<file path="src/rtl/pipeline_arbiter_pkg.sv">
// Shared types and constants for the round-robin pipeline arbiter.
// Holds the output-slot state encoding, default widths and the performance counter width.
package pipeline_arbiter_pkg;

  typedef enum logic {
    ARB_EMPTY = 1'b0,
    ARB_FULL  = 1'b1
  } arb_state_e;

  localparam int DEFAULT_NUM_REQ    = 4;
  localparam int DEFAULT_DATA_WIDTH = 32;
  localparam int CNT_WIDTH          = 16;

endpackage

</file>
<file path="src/rtl/pipeline_arbiter_rr_priority_picker.sv">
// Combinational round-robin search: first set request at or after ptr, wrapping upward.
// Produces the one-hot grant, its index, and whether any request is set at all.
module rr_priority_picker #(
  parameter  int NUM_REQ = 4,
  localparam int IDX_W   = $clog2(NUM_REQ)
) (
  input  logic [NUM_REQ-1:0] req,
  input  logic [IDX_W-1:0]   ptr,
  output logic [NUM_REQ-1:0] grant,
  output logic [IDX_W-1:0]   idx,
  output logic               any_valid
);

  always_comb begin
    logic [IDX_W:0]   sum;
    logic [IDX_W-1:0] cand;
    // NOTE: every output gets a default first so no path leaves a latch behind.
    sum       = '0;
    cand      = '0;
    grant     = '0;
    idx       = '0;
    any_valid = |req;
    // Walk offsets from farthest to nearest so the nearest hit is the last write.
    for (int i = NUM_REQ - 1; i >= 0; i--) begin
      sum = {1'b0, ptr} + (IDX_W + 1)'(i);
      if (sum >= (IDX_W + 1)'(NUM_REQ)) sum = sum - (IDX_W + 1)'(NUM_REQ);
      cand = sum[IDX_W-1:0];
      if (req[cand]) begin
        grant       = '0;
        grant[cand] = 1'b1;
        idx         = cand;
      end
    end
  end

endmodule

</file>
<file path="src/rtl/pipeline_arbiter.sv">
// Round-robin arbiter feeding a single registered output slot (EMPTY/FULL, one payload per cycle).
// Define PIPELINE_ARBITER_PERF_EN to add saturating per-requester grant counters on grant_count_o.
module pipeline_arbiter
  import pipeline_arbiter_pkg::*;
#(
  parameter  int NUM_REQ    = DEFAULT_NUM_REQ,
  parameter  int DATA_WIDTH = DEFAULT_DATA_WIDTH,
  localparam int IDX_W      = $clog2(NUM_REQ)
) (
  input  logic                                clk_i,
  input  logic                                rst_i,
  input  logic [NUM_REQ-1:0]                  req_valid_i,
  input  logic [NUM_REQ-1:0][DATA_WIDTH-1:0]  req_data_i,
  output logic [NUM_REQ-1:0]                  req_ready_o,
  output logic                                m_data_valid_o,
  output logic [DATA_WIDTH-1:0]               m_data_data_o,
  input  logic                                m_data_ready_i,
  input  logic                                ctrl_stall_i,
  input  logic                                ctrl_flush_i,
  output logic [IDX_W-1:0]                    grant_id_o,
  output logic                                busy_o
`ifdef PIPELINE_ARBITER_PERF_EN
  ,
  output logic [NUM_REQ-1:0][CNT_WIDTH-1:0]   grant_count_o
`endif
);

  arb_state_e              state_q, state_d;
  logic [DATA_WIDTH-1:0]   slot_q;
  logic [IDX_W-1:0]        grant_id_q;
  logic [IDX_W-1:0]        last_grant_q;
  logic [IDX_W-1:0]        ptr;
  logic [NUM_REQ-1:0]      pick_grant;
  logic [IDX_W-1:0]        pick_idx;
  logic                    any_valid;
  logic                    pop;
  logic                    accept;

  assign ptr = (last_grant_q == IDX_W'(NUM_REQ - 1)) ? '0 : last_grant_q + 1'b1;

  rr_priority_picker #(.NUM_REQ(NUM_REQ)) u_picker (
    .req       (req_valid_i),
    .ptr       (ptr),
    .grant     (pick_grant),
    .idx       (pick_idx),
    .any_valid (any_valid)
  );

  always_comb begin
    state_d = state_q;
    pop     = (state_q == ARB_FULL) && m_data_ready_i && !ctrl_stall_i && !ctrl_flush_i;
    // Reset is synchronous, so handshakes are masked combinationally during the reset cycle.
    accept  = ((state_q == ARB_EMPTY) || pop) && any_valid
              && !ctrl_stall_i && !ctrl_flush_i && !rst_i;
    if (ctrl_flush_i)  state_d = ARB_EMPTY;
    else if (accept)   state_d = ARB_FULL;
    else if (pop)      state_d = ARB_EMPTY;
  end

  // NOTE: sequential state uses non-blocking assignments so every register samples pre-edge values.
  always_ff @(posedge clk_i) begin
    if (rst_i) state_q <= ARB_EMPTY;
    else       state_q <= state_d;
  end

  always_ff @(posedge clk_i) begin
    if (rst_i) begin
      slot_q       <= '0;
      grant_id_q   <= '0;
      last_grant_q <= IDX_W'(NUM_REQ - 1);
    end else if (ctrl_flush_i) begin
      slot_q <= '0;
    end else if (accept) begin
      slot_q       <= req_data_i[pick_idx];
      grant_id_q   <= pick_idx;
      last_grant_q <= pick_idx;
    end
  end

`ifdef PIPELINE_ARBITER_PERF_EN
  always_ff @(posedge clk_i) begin
    if (rst_i) begin
      grant_count_o <= '0;
    end else if (accept && (grant_count_o[pick_idx] != '1)) begin
      grant_count_o[pick_idx] <= grant_count_o[pick_idx] + 1'b1;
    end
  end
`endif

  assign req_ready_o    = accept ? pick_grant : '0;
  assign m_data_valid_o = (state_q == ARB_FULL) && !ctrl_stall_i && !ctrl_flush_i && !rst_i;
  assign m_data_data_o  = m_data_valid_o ? slot_q : '0;
  assign grant_id_o     = grant_id_q;
  assign busy_o         = (state_q == ARB_FULL);

endmodule

</file>
<file path="config.mk">
export PLATFORM = asap7
export DESIGN_NAME = pipeline_arbiter
export DESIGN_NICKNAME = d
export VERILOG_FILES = /design/src/rtl/pipeline_arbiter_pkg.sv /design/src/rtl/pipeline_arbiter_rr_priority_picker.sv /design/src/rtl/pipeline_arbiter.sv
export SDC_FILE = /design/constraint.sdc
export NUM_CORES = 1
export LEC_CHECK = 0
export BUFFER_PORTS_ARGS = -buffer_cell BUFx2_ASAP7_75t_R
export CAP_MARGIN = 20
export CORE_ASPECT_RATIO = 0.9
export CORE_MARGIN = 1
export CORE_UTILIZATION = 53
export CORNER = BC
export CTS_CLUSTER_SIZE = 16
export DETAILED_ROUTE_END_ITERATION = 8
export GPL_ROUTABILITY_DRIVEN = 0
export PLACE_DENSITY = 0.86
export SLEW_MARGIN = 20
export SYNTH_ARGS = -nofsm -noshare
export SYNTH_HDL_FRONTEND = slang
export SYNTH_HIERARCHICAL = 1
export SYNTH_MINIMUM_KEEP_SIZE = 0
export SYNTH_SLANG_ARGS = --single-unit
</file>
<file path="constraint.sdc">
# times in ps, capacitances in fF
create_clock -name clk_i -period 820 [get_ports clk_i]
set_input_delay 82 -clock clk_i [delete_from_list [all_inputs] [get_ports clk_i]]
set_output_delay 82 -clock clk_i [all_outputs]
set_load 3 [all_outputs]
</file>
---- Word level (Yosys, flattened, before mapping) ----
Index checks and enable logic that the tools add are counted.
Widths: inputs -> output; s select.
operators by class
  equal/unequal tests ..................... 1
  add/subtract/negate cells ............... 8
  bitwise logic cells ..................... 2
  muxes and demuxes ....................... 35
  $lt $le $gt $ge ......................... 13
  reduce and logical (&&, ||, !) cells .... 22
operators by type and width
  kind                 number
  $bmux 32 s2          1
  $mux 32              2
  $mux 4               5
  $mux 2               9
  $lt 2x3->1 const B   5
  $logic_and 1x1->1    14
  $mux 1               10
  $ge 3x3->1 const B   3
  $bmux 1 s2           4
  $demux 1 s2          4
  $ge 2x1->1 const B   4
  $sub 2x1->2 const B  4
  $add 2x2->3 const B  2
  $reduce_or 4->1      1
  $add 2x1->3 const B  1
  $ge 2x3->1 const B   1
  $logic_not 1->1      3
  $add 2x1->2 const B  1
  $eq 2x2->1 const B   1
  $not 1->1            2
  $reduce_and 2->1     1
  $reduce_bool 2->1    1
  $reduce_or 2->1      1
  $logic_or 1x1->1     1
storage, ports and cells
  output and inout bits ................... 40
  register bits ........................... 37
  input port bits ......................... 137
  logic and storage cells ................. 85

---- Depth between registers and ports, before layout ----
Gate-level depths: netlist of run 1.
  depth after elaboration ................. 14
  mapped depth ............................ 12
  depth with buffers taken out ............ 9

---- Hierarchy ----
Netlist of run 1, hierarchy kept.
modules (own cells, without submodules)
  module              times used  sequential area each (um2)  area each (um2)  cells an instance
  pipeline_arbiter    1           10.789                      44.775           426
  rr_priority_picker  1           0.000                       3.587            33

---- Worst setup path before layout of run 1 ----
No wires, ideal clock.
  path type ............................... input to output
  start ................................... in req_valid_i[0]
  end ..................................... out req_ready_o[0]
  data arrival time ....................... 208.0 ps
  setup slack ............................. 530.0 ps
  required time ........................... 738.0 ps
  path buffers ............................ 2
  cell stages on the path ................. 6
  cell sequence ........................... BUFx6f OR4x1 AND2x2 OA211x2 BUFx3 AND2x2
on the way
  elaborated cells on any way between the ends .. 18
  classes of those cells .................. mux: 13; reduce/logical: 5
RTL lines
  what                             RTL line                                   source
  from (decl)                      pipeline_arbiter.sv:12                     input logic [NUM_REQ-1:0] req_valid_i,
  $reduce_or 4->1                  pipeline_arbiter_rr_priority_picker.sv:22  any_valid = |req;
  named net any_valid              pipeline_arbiter.sv:35                     logic any_valid;
  $logic_and 1x1->1                pipeline_arbiter.sv:53                     accept = ((state_q == ARB_EMPTY) || pop) && any_valid
  $logic_and 1x1->1 (3 in series)  pipeline_arbiter.sv:54                     && !ctrl_stall_i && !ctrl_flush_i && !rst_i;
  $mux 4                           pipeline_arbiter.sv:90                     assign req_ready_o = accept ? pick_grant : '0;
  to (decl)                        pipeline_arbiter.sv:14                     output logic [NUM_REQ-1:0] req_ready_o,
The timed path passes the listed nets, and every way through them passes these cells. The select of a mux whose other input is x is not followed.

---- Worst setup path in the final report of run 1 ----
  start ................................... reg last_grant_q[0]
  end ..................................... reg slot_q[6]
on the way
  longest elaborated chain between the ends .. 13
  elaborated cells on any way between the ends .. 32
  classes of those cells .................. add/sub: 8; order compare: 4; eq/ne: 1; mux: 19
RTL lines
  what                                       RTL line                                   source
  from (decl)                                pipeline_arbiter.sv:31                     logic [IDX_W-1:0] last_grant_q;
  from (signal assigned)                     pipeline_arbiter.sv:70                     last_grant_q <= IDX_W'(NUM_REQ - 1);
  from (signal assigned)                     pipeline_arbiter.sv:76                     last_grant_q <= pick_idx;
  $add 2x1->2 or $eq 2x2->1 (tied branches)  pipeline_arbiter.sv:39                     assign ptr = (last_grant_q == IDX_W'(NUM_REQ - 1)) ? '0 : last_grant_q + 1'b1;
  $mux 2 (*)                                 pipeline_arbiter.sv:39
  named net ptr[1]                           pipeline_arbiter.sv:32                     logic [IDX_W-1:0] ptr;
  $add 2x2->3                                pipeline_arbiter_rr_priority_picker.sv:25  sum = {1'b0, ptr} + (IDX_W + 1)'(i);
  $ge 3x3->1 or $sub 2x1->2 (tied branches)  pipeline_arbiter_rr_priority_picker.sv:26  if (sum >= (IDX_W + 1)'(NUM_REQ)) sum = sum - (IDX_W + 1)'(NUM_REQ);
  $mux 2                                     pipeline_arbiter_rr_priority_picker.sv:26
  $bmux 1 s2                                 pipeline_arbiter_rr_priority_picker.sv:28  if (req[cand]) begin
  $mux 1 (implied by the code)               pipeline_arbiter_rr_priority_picker.sv:28
  $mux 2 (3 in series)                       pipeline_arbiter_rr_priority_picker.sv:28
  $mux 2 (*)                                 pipeline_arbiter_rr_priority_picker.sv:28
  named net pick_idx[1]                      pipeline_arbiter.sv:34                     logic [IDX_W-1:0] pick_idx;
  $bmux 32 s2 (*)                            pipeline_arbiter.sv:74                     slot_q <= req_data_i[pick_idx];
  $mux 32 (implied by the code) (*)          pipeline_arbiter.sv:74
  to (signal assigned)                       pipeline_arbiter.sv:74
  to (decl)                                  pipeline_arbiter.sv:29                     logic [DATA_WIDTH-1:0] slot_q;
Mark *: on every way through the listed nets, which the timed path passes. The rest lies on a longest branch. The select of a mux whose other input is x is not followed.
A chain may end at the register's enable or synchronous reset.

==> impl_metrics.ini, run 1 <==
[clock_network]
clock_latency_ps = 39
cts_max_path_buffers = 2
cts_tree = done
cts_resized = 0
cts_setup_buffers = 0
postCtsHoldBufs = 0
htree_levels = 2
cts_root_buffer = BUFx2
cts_buffers = 5
cts.sink_count = 37
clk_pin_slew_worst_paths_ps = 26

[synth]
synth_cells = 459
syn_nets = 596
async_flop_share_pct = 0
synth_flop_cell = DFFHQNx1
ys_warn_count = 33
ys_types = 29
yosysSeqAreaShare_pct = 22.3
synth-seq-cells = 37
syn_area_per_cell_um2 = 0.105
netlist_area_um2 = 48.4

[worst_hold_path]
min-delay-path-class = register to register

[layout]
regArea_um2 = 10.8
syn_to_final_growth_pct = 24.3
drive_above_1_share_pct = 45.3
fillers = 509
multiInputGateArea_um2 = 30.2
fin_nets = 737
n_antenna_cell = 0

[drt]
ant_nets = 0
top_layer = M5
routed-wl-m3_um = 524
dr.pass1.iters = 3
initialDrtViolationCount = 121
route.m4.wl_um = 180
routed_via_density = 6.68
routed_wl_um = 1200
wl_per_cell_um = 1.80
vias = 4455
drc = 0
drt-m2-wl_um = 412

[sta]
report.final.slew_viol_count = 0
tightestPinTransition_ps = 240
setup_viol = 0
finalHoldViolCount = 0
final.setup.tns_ps = 0
post-route-period-util_pct = 50.5
fin_skew_ps = 3.46
min_period_ps = 414
rsz0062_at_grt = no
setup_slack_ps = 406
clock.fmax_ghz = 2.41
slew_headroom_pct = 24.9

[worst_setup_path]
worstSetupPathType = register to register
arrival_ps = 442
end_kind = register
critPathLaunchType = register
crit_required_ps = 848
cp_max_fo = 34

[run]
maxCapViolCount = 0

[floorplanning]
coreArea_um2 = 89.0
start_util_pct = 54.3
floorplan.die_area_um2 = 134
io_pins = 177
die_h_um = 11.1
rows = 33
dieWidth_um = 12.1

[pwr]
p_leak_nw = 36.6
powerDensity_nw_per_um2 = 3510
ir_drop_uv = 1440
p_total_w = 0.000211

[global_route]
grt.overflow.total = 0
grt_max_degree = 130
grt_pass1_wl_um = 1950
track_usage_pct = 10.9
first_global_vias = 4487

[run_status]
status = completed

[placement]
hpwl_um = 893
dp_slack_ps = 417
io_buffers = 176
==> power breakdown <==
part / internal (W) / total [W] / leakage (nW) / switching, W
clock network: 0.0000262 / 0.0000498 / 0.718 / 0.0000236
logic: 0.0000449 / 0.0000844 / 29.9 / 0.0000394
registers: 0.0000735 / 0.0000766 / 5.99 / 0.00000302
==> cell usage after synthesis (2+ instances only) <==
cell type / count / area share [%]
BUFx3: 11 / 2.0
OA21x2: 2 / 0.42
OR2x2: 2 / 0.36
AO21x1: 10 / 1.8
NOR2x1: 35 / 6.3
OAI21x1: 33 / 8.0
OA211x2: 69 / 17
BUFx6f: 8 / 2.4
OR4x1: 2 / 0.42
BUFx2: 22 / 3.3
OR3x1: 65 / 12
AND2x2: 6 / 1.1
AOI21x1: 2 / 0.48
DFFHQNx1: 37 / 22
NAND2x1: 68 / 12
INVx1: 74 / 6.7
==> sequential cells by signal, summed over array words and instances, names as in the netlist <==
register and count:
busy_o 1, slot_q 32, grant_id_o 2, last_grant_q 2
==> per-stage QoR <==
stage	hold slack, ps	utilization, %	cells	instance area (um2)
after floorplan	45.1	-	459	48.4
after global placement	46.0	66.5	659	59.2
after detailed placement	46.0	66.5	659	59.2
after CTS	46.9	67.5	667	60.1
after global routing	48.6	67.5	667	60.1
final	46.8	67.5	667	60.1
==> layout by cell type (no fill, tap or decap) <==
| master | n |
|---|---|
| BUFx2 | 182 |
| OA22x2 | 1 |
| OAI22x1 | 1 |
| AO21x1 | 10 |
| BUFx12 | 2 |
| AND2x4 | 1 |
| OR4x1 | 2 |
| INVx2 | 1 |
| AND3x4 | 1 |
| NOR2x1 | 35 |
| AO22x2 | 1 |
| AND2x2 | 6 |
| OAI21x1 | 33 |
| NAND2x2 | 1 |
| AOI22x1 | 1 |
| OR3x1 | 65 |
| INVx6 | 1 |
| DFFHQNx1 | 37 |
| OR5x1 | 1 |
| AOI21x1 | 2 |
| OR2x2 | 2 |
| NAND2x1 | 68 |
| OA211x2 | 69 |
| XOR2x2 | 1 |
| OA21x2 | 2 |
| BUFx3 | 1 |
| INVx1 | 74 |
==> layout make-up <==
class	count	share of cell area [%]
repair buffers	177	21.5
clock buffers	8	1.50
well taps	66	3.20
inverters	76	5.68
multi-input cells	303	50.2
flip-flops and latches	37	17.9
==> kinds of logic after synthesis <==
kind of cell    count (synthesis)  synth area share (%)
xor+xnor                        1                 0.332
buf+inv                       119                  15.6
compound gates                120                  28.5
simple gates                  182                  33.3
flops                          37                  22.3
==> path summary, 6_finish.rpt <==
path	start	to	slack, ps	depth (start not counted)
worst max register to register	last_grant_q[0]$_SDFFE_PP1P_	slot_q[6]$_SDFFE_PP0P_	406	8
worst min register to register	slot_q[17]$_SDFFE_PP0P_	slot_q[17]$_SDFFE_PP0P_	47	2
worst max-delay path	last_grant_q[0]$_SDFFE_PP1P_	slot_q[6]$_SDFFE_PP0P_	406	8
worst min-delay path	slot_q[17]$_SDFFE_PP0P_	slot_q[17]$_SDFFE_PP0P_	47	2
==> metal layers <==
| layer | global-route usage, % | vias to the layer above |
|---|---|---|
| M1 | - | 1805 |
| M3 | 20.9 | 352 |
| M6 | 0 | 0 |
| M5 | 4.66 | 0 |
| M2 | 22.3 | 2216 |
| M4 | 5.70 | 82 |
| M7 | 0 | - |
==> critical path, stage by stage, from the launching register on <==
cell,delay [ps]
DFFHQNx1,63
XOR2x2,44
AO21x1,23
AO21x1,17
AOI22x1,61
INVx1,90
OA211x2,62
OR3x1,24
OAI21x1,7
No activity file was read; power rests on OpenSTA's default activity.
==> run 2: changes to the inputs <==
--- a/config.mk
+++ b/config.mk
@@ -9,12 +9,12 @@
 export CAP_MARGIN = 20
 export CORE_ASPECT_RATIO = 0.9
 export CORE_MARGIN = 1
-export CORE_UTILIZATION = 53
+export CORE_UTILIZATION = 44
 export CORNER = BC
 export CTS_CLUSTER_SIZE = 16
 export DETAILED_ROUTE_END_ITERATION = 8
 export GPL_ROUTABILITY_DRIVEN = 0
-export PLACE_DENSITY = 0.86
+export PLACE_DENSITY = 0.77
 export SLEW_MARGIN = 20
 export SYNTH_ARGS = -nofsm -noshare
 export SYNTH_HDL_FRONTEND = slang
==> constraint.sdc (replaced) <==
# times in ps, capacitances in fF
create_clock -name clk_i -period 340 [get_ports clk_i]
set_input_delay 34 -clock clk_i [delete_from_list [all_inputs] [get_ports clk_i]]
set_output_delay 34 -clock clk_i [all_outputs]
set_load 3 [all_outputs]
==> impl_metrics.ini, run 2 (synthesized netlist as in run 1, its figures left out) <==
[run_status]
status = completed

[floorplanning]
coreArea_um2 = 107
dieWidth_um = 13.1
die_h_um = 11.9
start_util_pct = 45.2
io_pins = 177
floorplan.die_area_um2 = 156
rows = 36

[clock_network]
cts_setup_buffers = 0
cts_tree = done
cts_resized = 0
cts_max_path_buffers = 2
clock_latency_ps = 41
cts_buffers = 5
clk_pin_slew_worst_paths_ps = 16
cts_root_buffer = BUFx4
postCtsHoldBufs = 0
htree_levels = 2
cts.sink_count = 37

[worst_setup_path]
critPathLaunchType = register
cp_common_cell = AO21x1
end_kind = register
r2r-start = last_grant_q[1]$_SDFFE_PP1P_
cpMaxStageDelayCell = OA211x2
r2r_cells = 8
r2r-end = slot_q[17]$_SDFFE_PP0P_
cp_max_fo = 32
critical_path.cell_chain = XOR2x2 -> AO21x1 -> AO21x1 -> AOI22x1 -> INVx1 -> OA211x2 -> OR3x1 -> OAI21x1
cpPeakStageDelay_ps = 56
r2r_slack_ps = 50
arrival_ps = 320
crit_required_ps = 370
worstSetupPathType = register to register

[drt]
vias = 4477
initialDrtViolationCount = 100
drc = 0
routed_via_density = 6.56
dr.pass1.iters = 3
routed_wl_um = 1180
ant_nets = 0
wl_per_cell_um = 1.73

[layout]
fin_util_pct = 57.1
final_common_cell = BUFx2
final_cell_mix = 177 x BUFx2, 74 x INVx1, 69 x OA211x2
regMostFlops = slot_q
fin_nets = 747
n_antenna_cell = 0
largest_reg_flops = 32
fillers = 593
syn_to_final_growth_pct = 26.5
drive_above_1_share_pct = 46.1

[sta]
final.setup.tns_ps = 0
clock.fmax_ghz = 3.45
report.final.slew_viol_count = 0
finalHoldViolCount = 0
fin_skew_ps = 1.85
post-route-period-util_pct = 85.2
whs_ps = 11.0
setup_viol = 0
tightestPinTransition_ps = 132
slew_headroom_pct = 58.9
rsz0062_at_grt = no
min_period_ps = 290

[global_route]
m2_usage_pct = 19.1
grt_pass1_wl_um = 1860
track_usage_pct = 9.10
busiest_layer = M2
grt_use_m3_pct = 17.3
grt_max_degree = 42
use_m4_pct = 4.73
first_global_vias = 4290
grt.overflow.total = 0

[pwr]
p_total_w = 0.000487
ir_drop_uv = 3520
powerDensity_nw_per_um2 = 7960
p_leak_nw = 37.5

[worst_hold_path]
hold_end = busy_o$_SDFFE_PP0P_
min-delay-path-class = input pin to register
hp-start = rst_i
min_path_cells = 3

[placement]
hpwl_um = 907
io_buffers = 176

[run]
maxCapViolCount = 0
run 2: cell types whose count changed in the layout (fill, tap and decap cells not counted):
| cell | delta |
|---|---|
| BUFx4 | +5 |
| BUFx2 | -5 |
| BUFx12 | -2 |
| BUFx3 | +6 |
| BUFx4f | +1 |
| BUFx6f | +4 |
run 2: metal layers:
metal | vias to the layer above | wire (um)
M1 | 1824 | -
M2 | 2227 | 391
M3 | 334 | 509
M4 | 92 | 188
M5 | 0 | 91
M6 | 0 | 0
M7 | - | 0
run 2: critical path: cells and delay by family (launching register included):
kind / cells / cell delay, ps
compound gates: 5 / 114
buf+inv: 1 / 51
flops: 1 / 43
xor+xnor: 1 / 39
simple gates: 1 / 23
run 2: final cells by class:
cell class                 count  area [um2]  area share [%]
clock buffer                   7       0.700            1.14
inverter                      76        3.41            5.58
multi-input combinational    303        30.2            49.3
sequential                    37        10.8            17.6
tap                           72        2.10            3.43
timing repair buffer         187        14.0            22.9
run 2: report_power, final:
group / internal (W) / leakage [nW] / switching (W)
combinational: 0.000106 / 31.0 / 0.0000965
sequential: 0.000178 / 5.99 / 0.00000674
clock: 0.0000462 / 0.511 / 0.0000535
run 2: through the flow:
step / setup slack [ps] / instances / area [um2]
finish: 50.4 / 682 / 61.2
global route: 40.7 / 682 / 61.2
CTS: 52.0 / 682 / 61.2
detailed placement: 56.3 / 675 / 60.5
global placement: 60.4 / 675 / 60.5
floorplan: 67.1 / 459 / 48.4
run 2: worst max-delay path by stage:
stage	from	to	slack, ps	cells after the start
finish	last_grant_q[1]$_SDFFE_PP1P_	slot_q[17]$_SDFFE_PP0P_	50	8
global route	last_grant_q[1]$_SDFFE_PP1P_	slot_q[13]$_SDFFE_PP0P_	41	8
CTS	last_grant_q[1]$_SDFFE_PP1P_	slot_q[15]$_SDFFE_PP0P_	52	8
detailed placement	last_grant_q[1]$_SDFFE_PP1P_	slot_q[17]$_SDFFE_PP0P_	56	8
global placement	last_grant_q[1]$_SDFFE_PP1P_	slot_q[17]$_SDFFE_PP0P_	60	8
floorplan	last_grant_q[0]$_SDFFE_PP1P_	slot_q[11]$_SDFFE_PP0P_	67	12
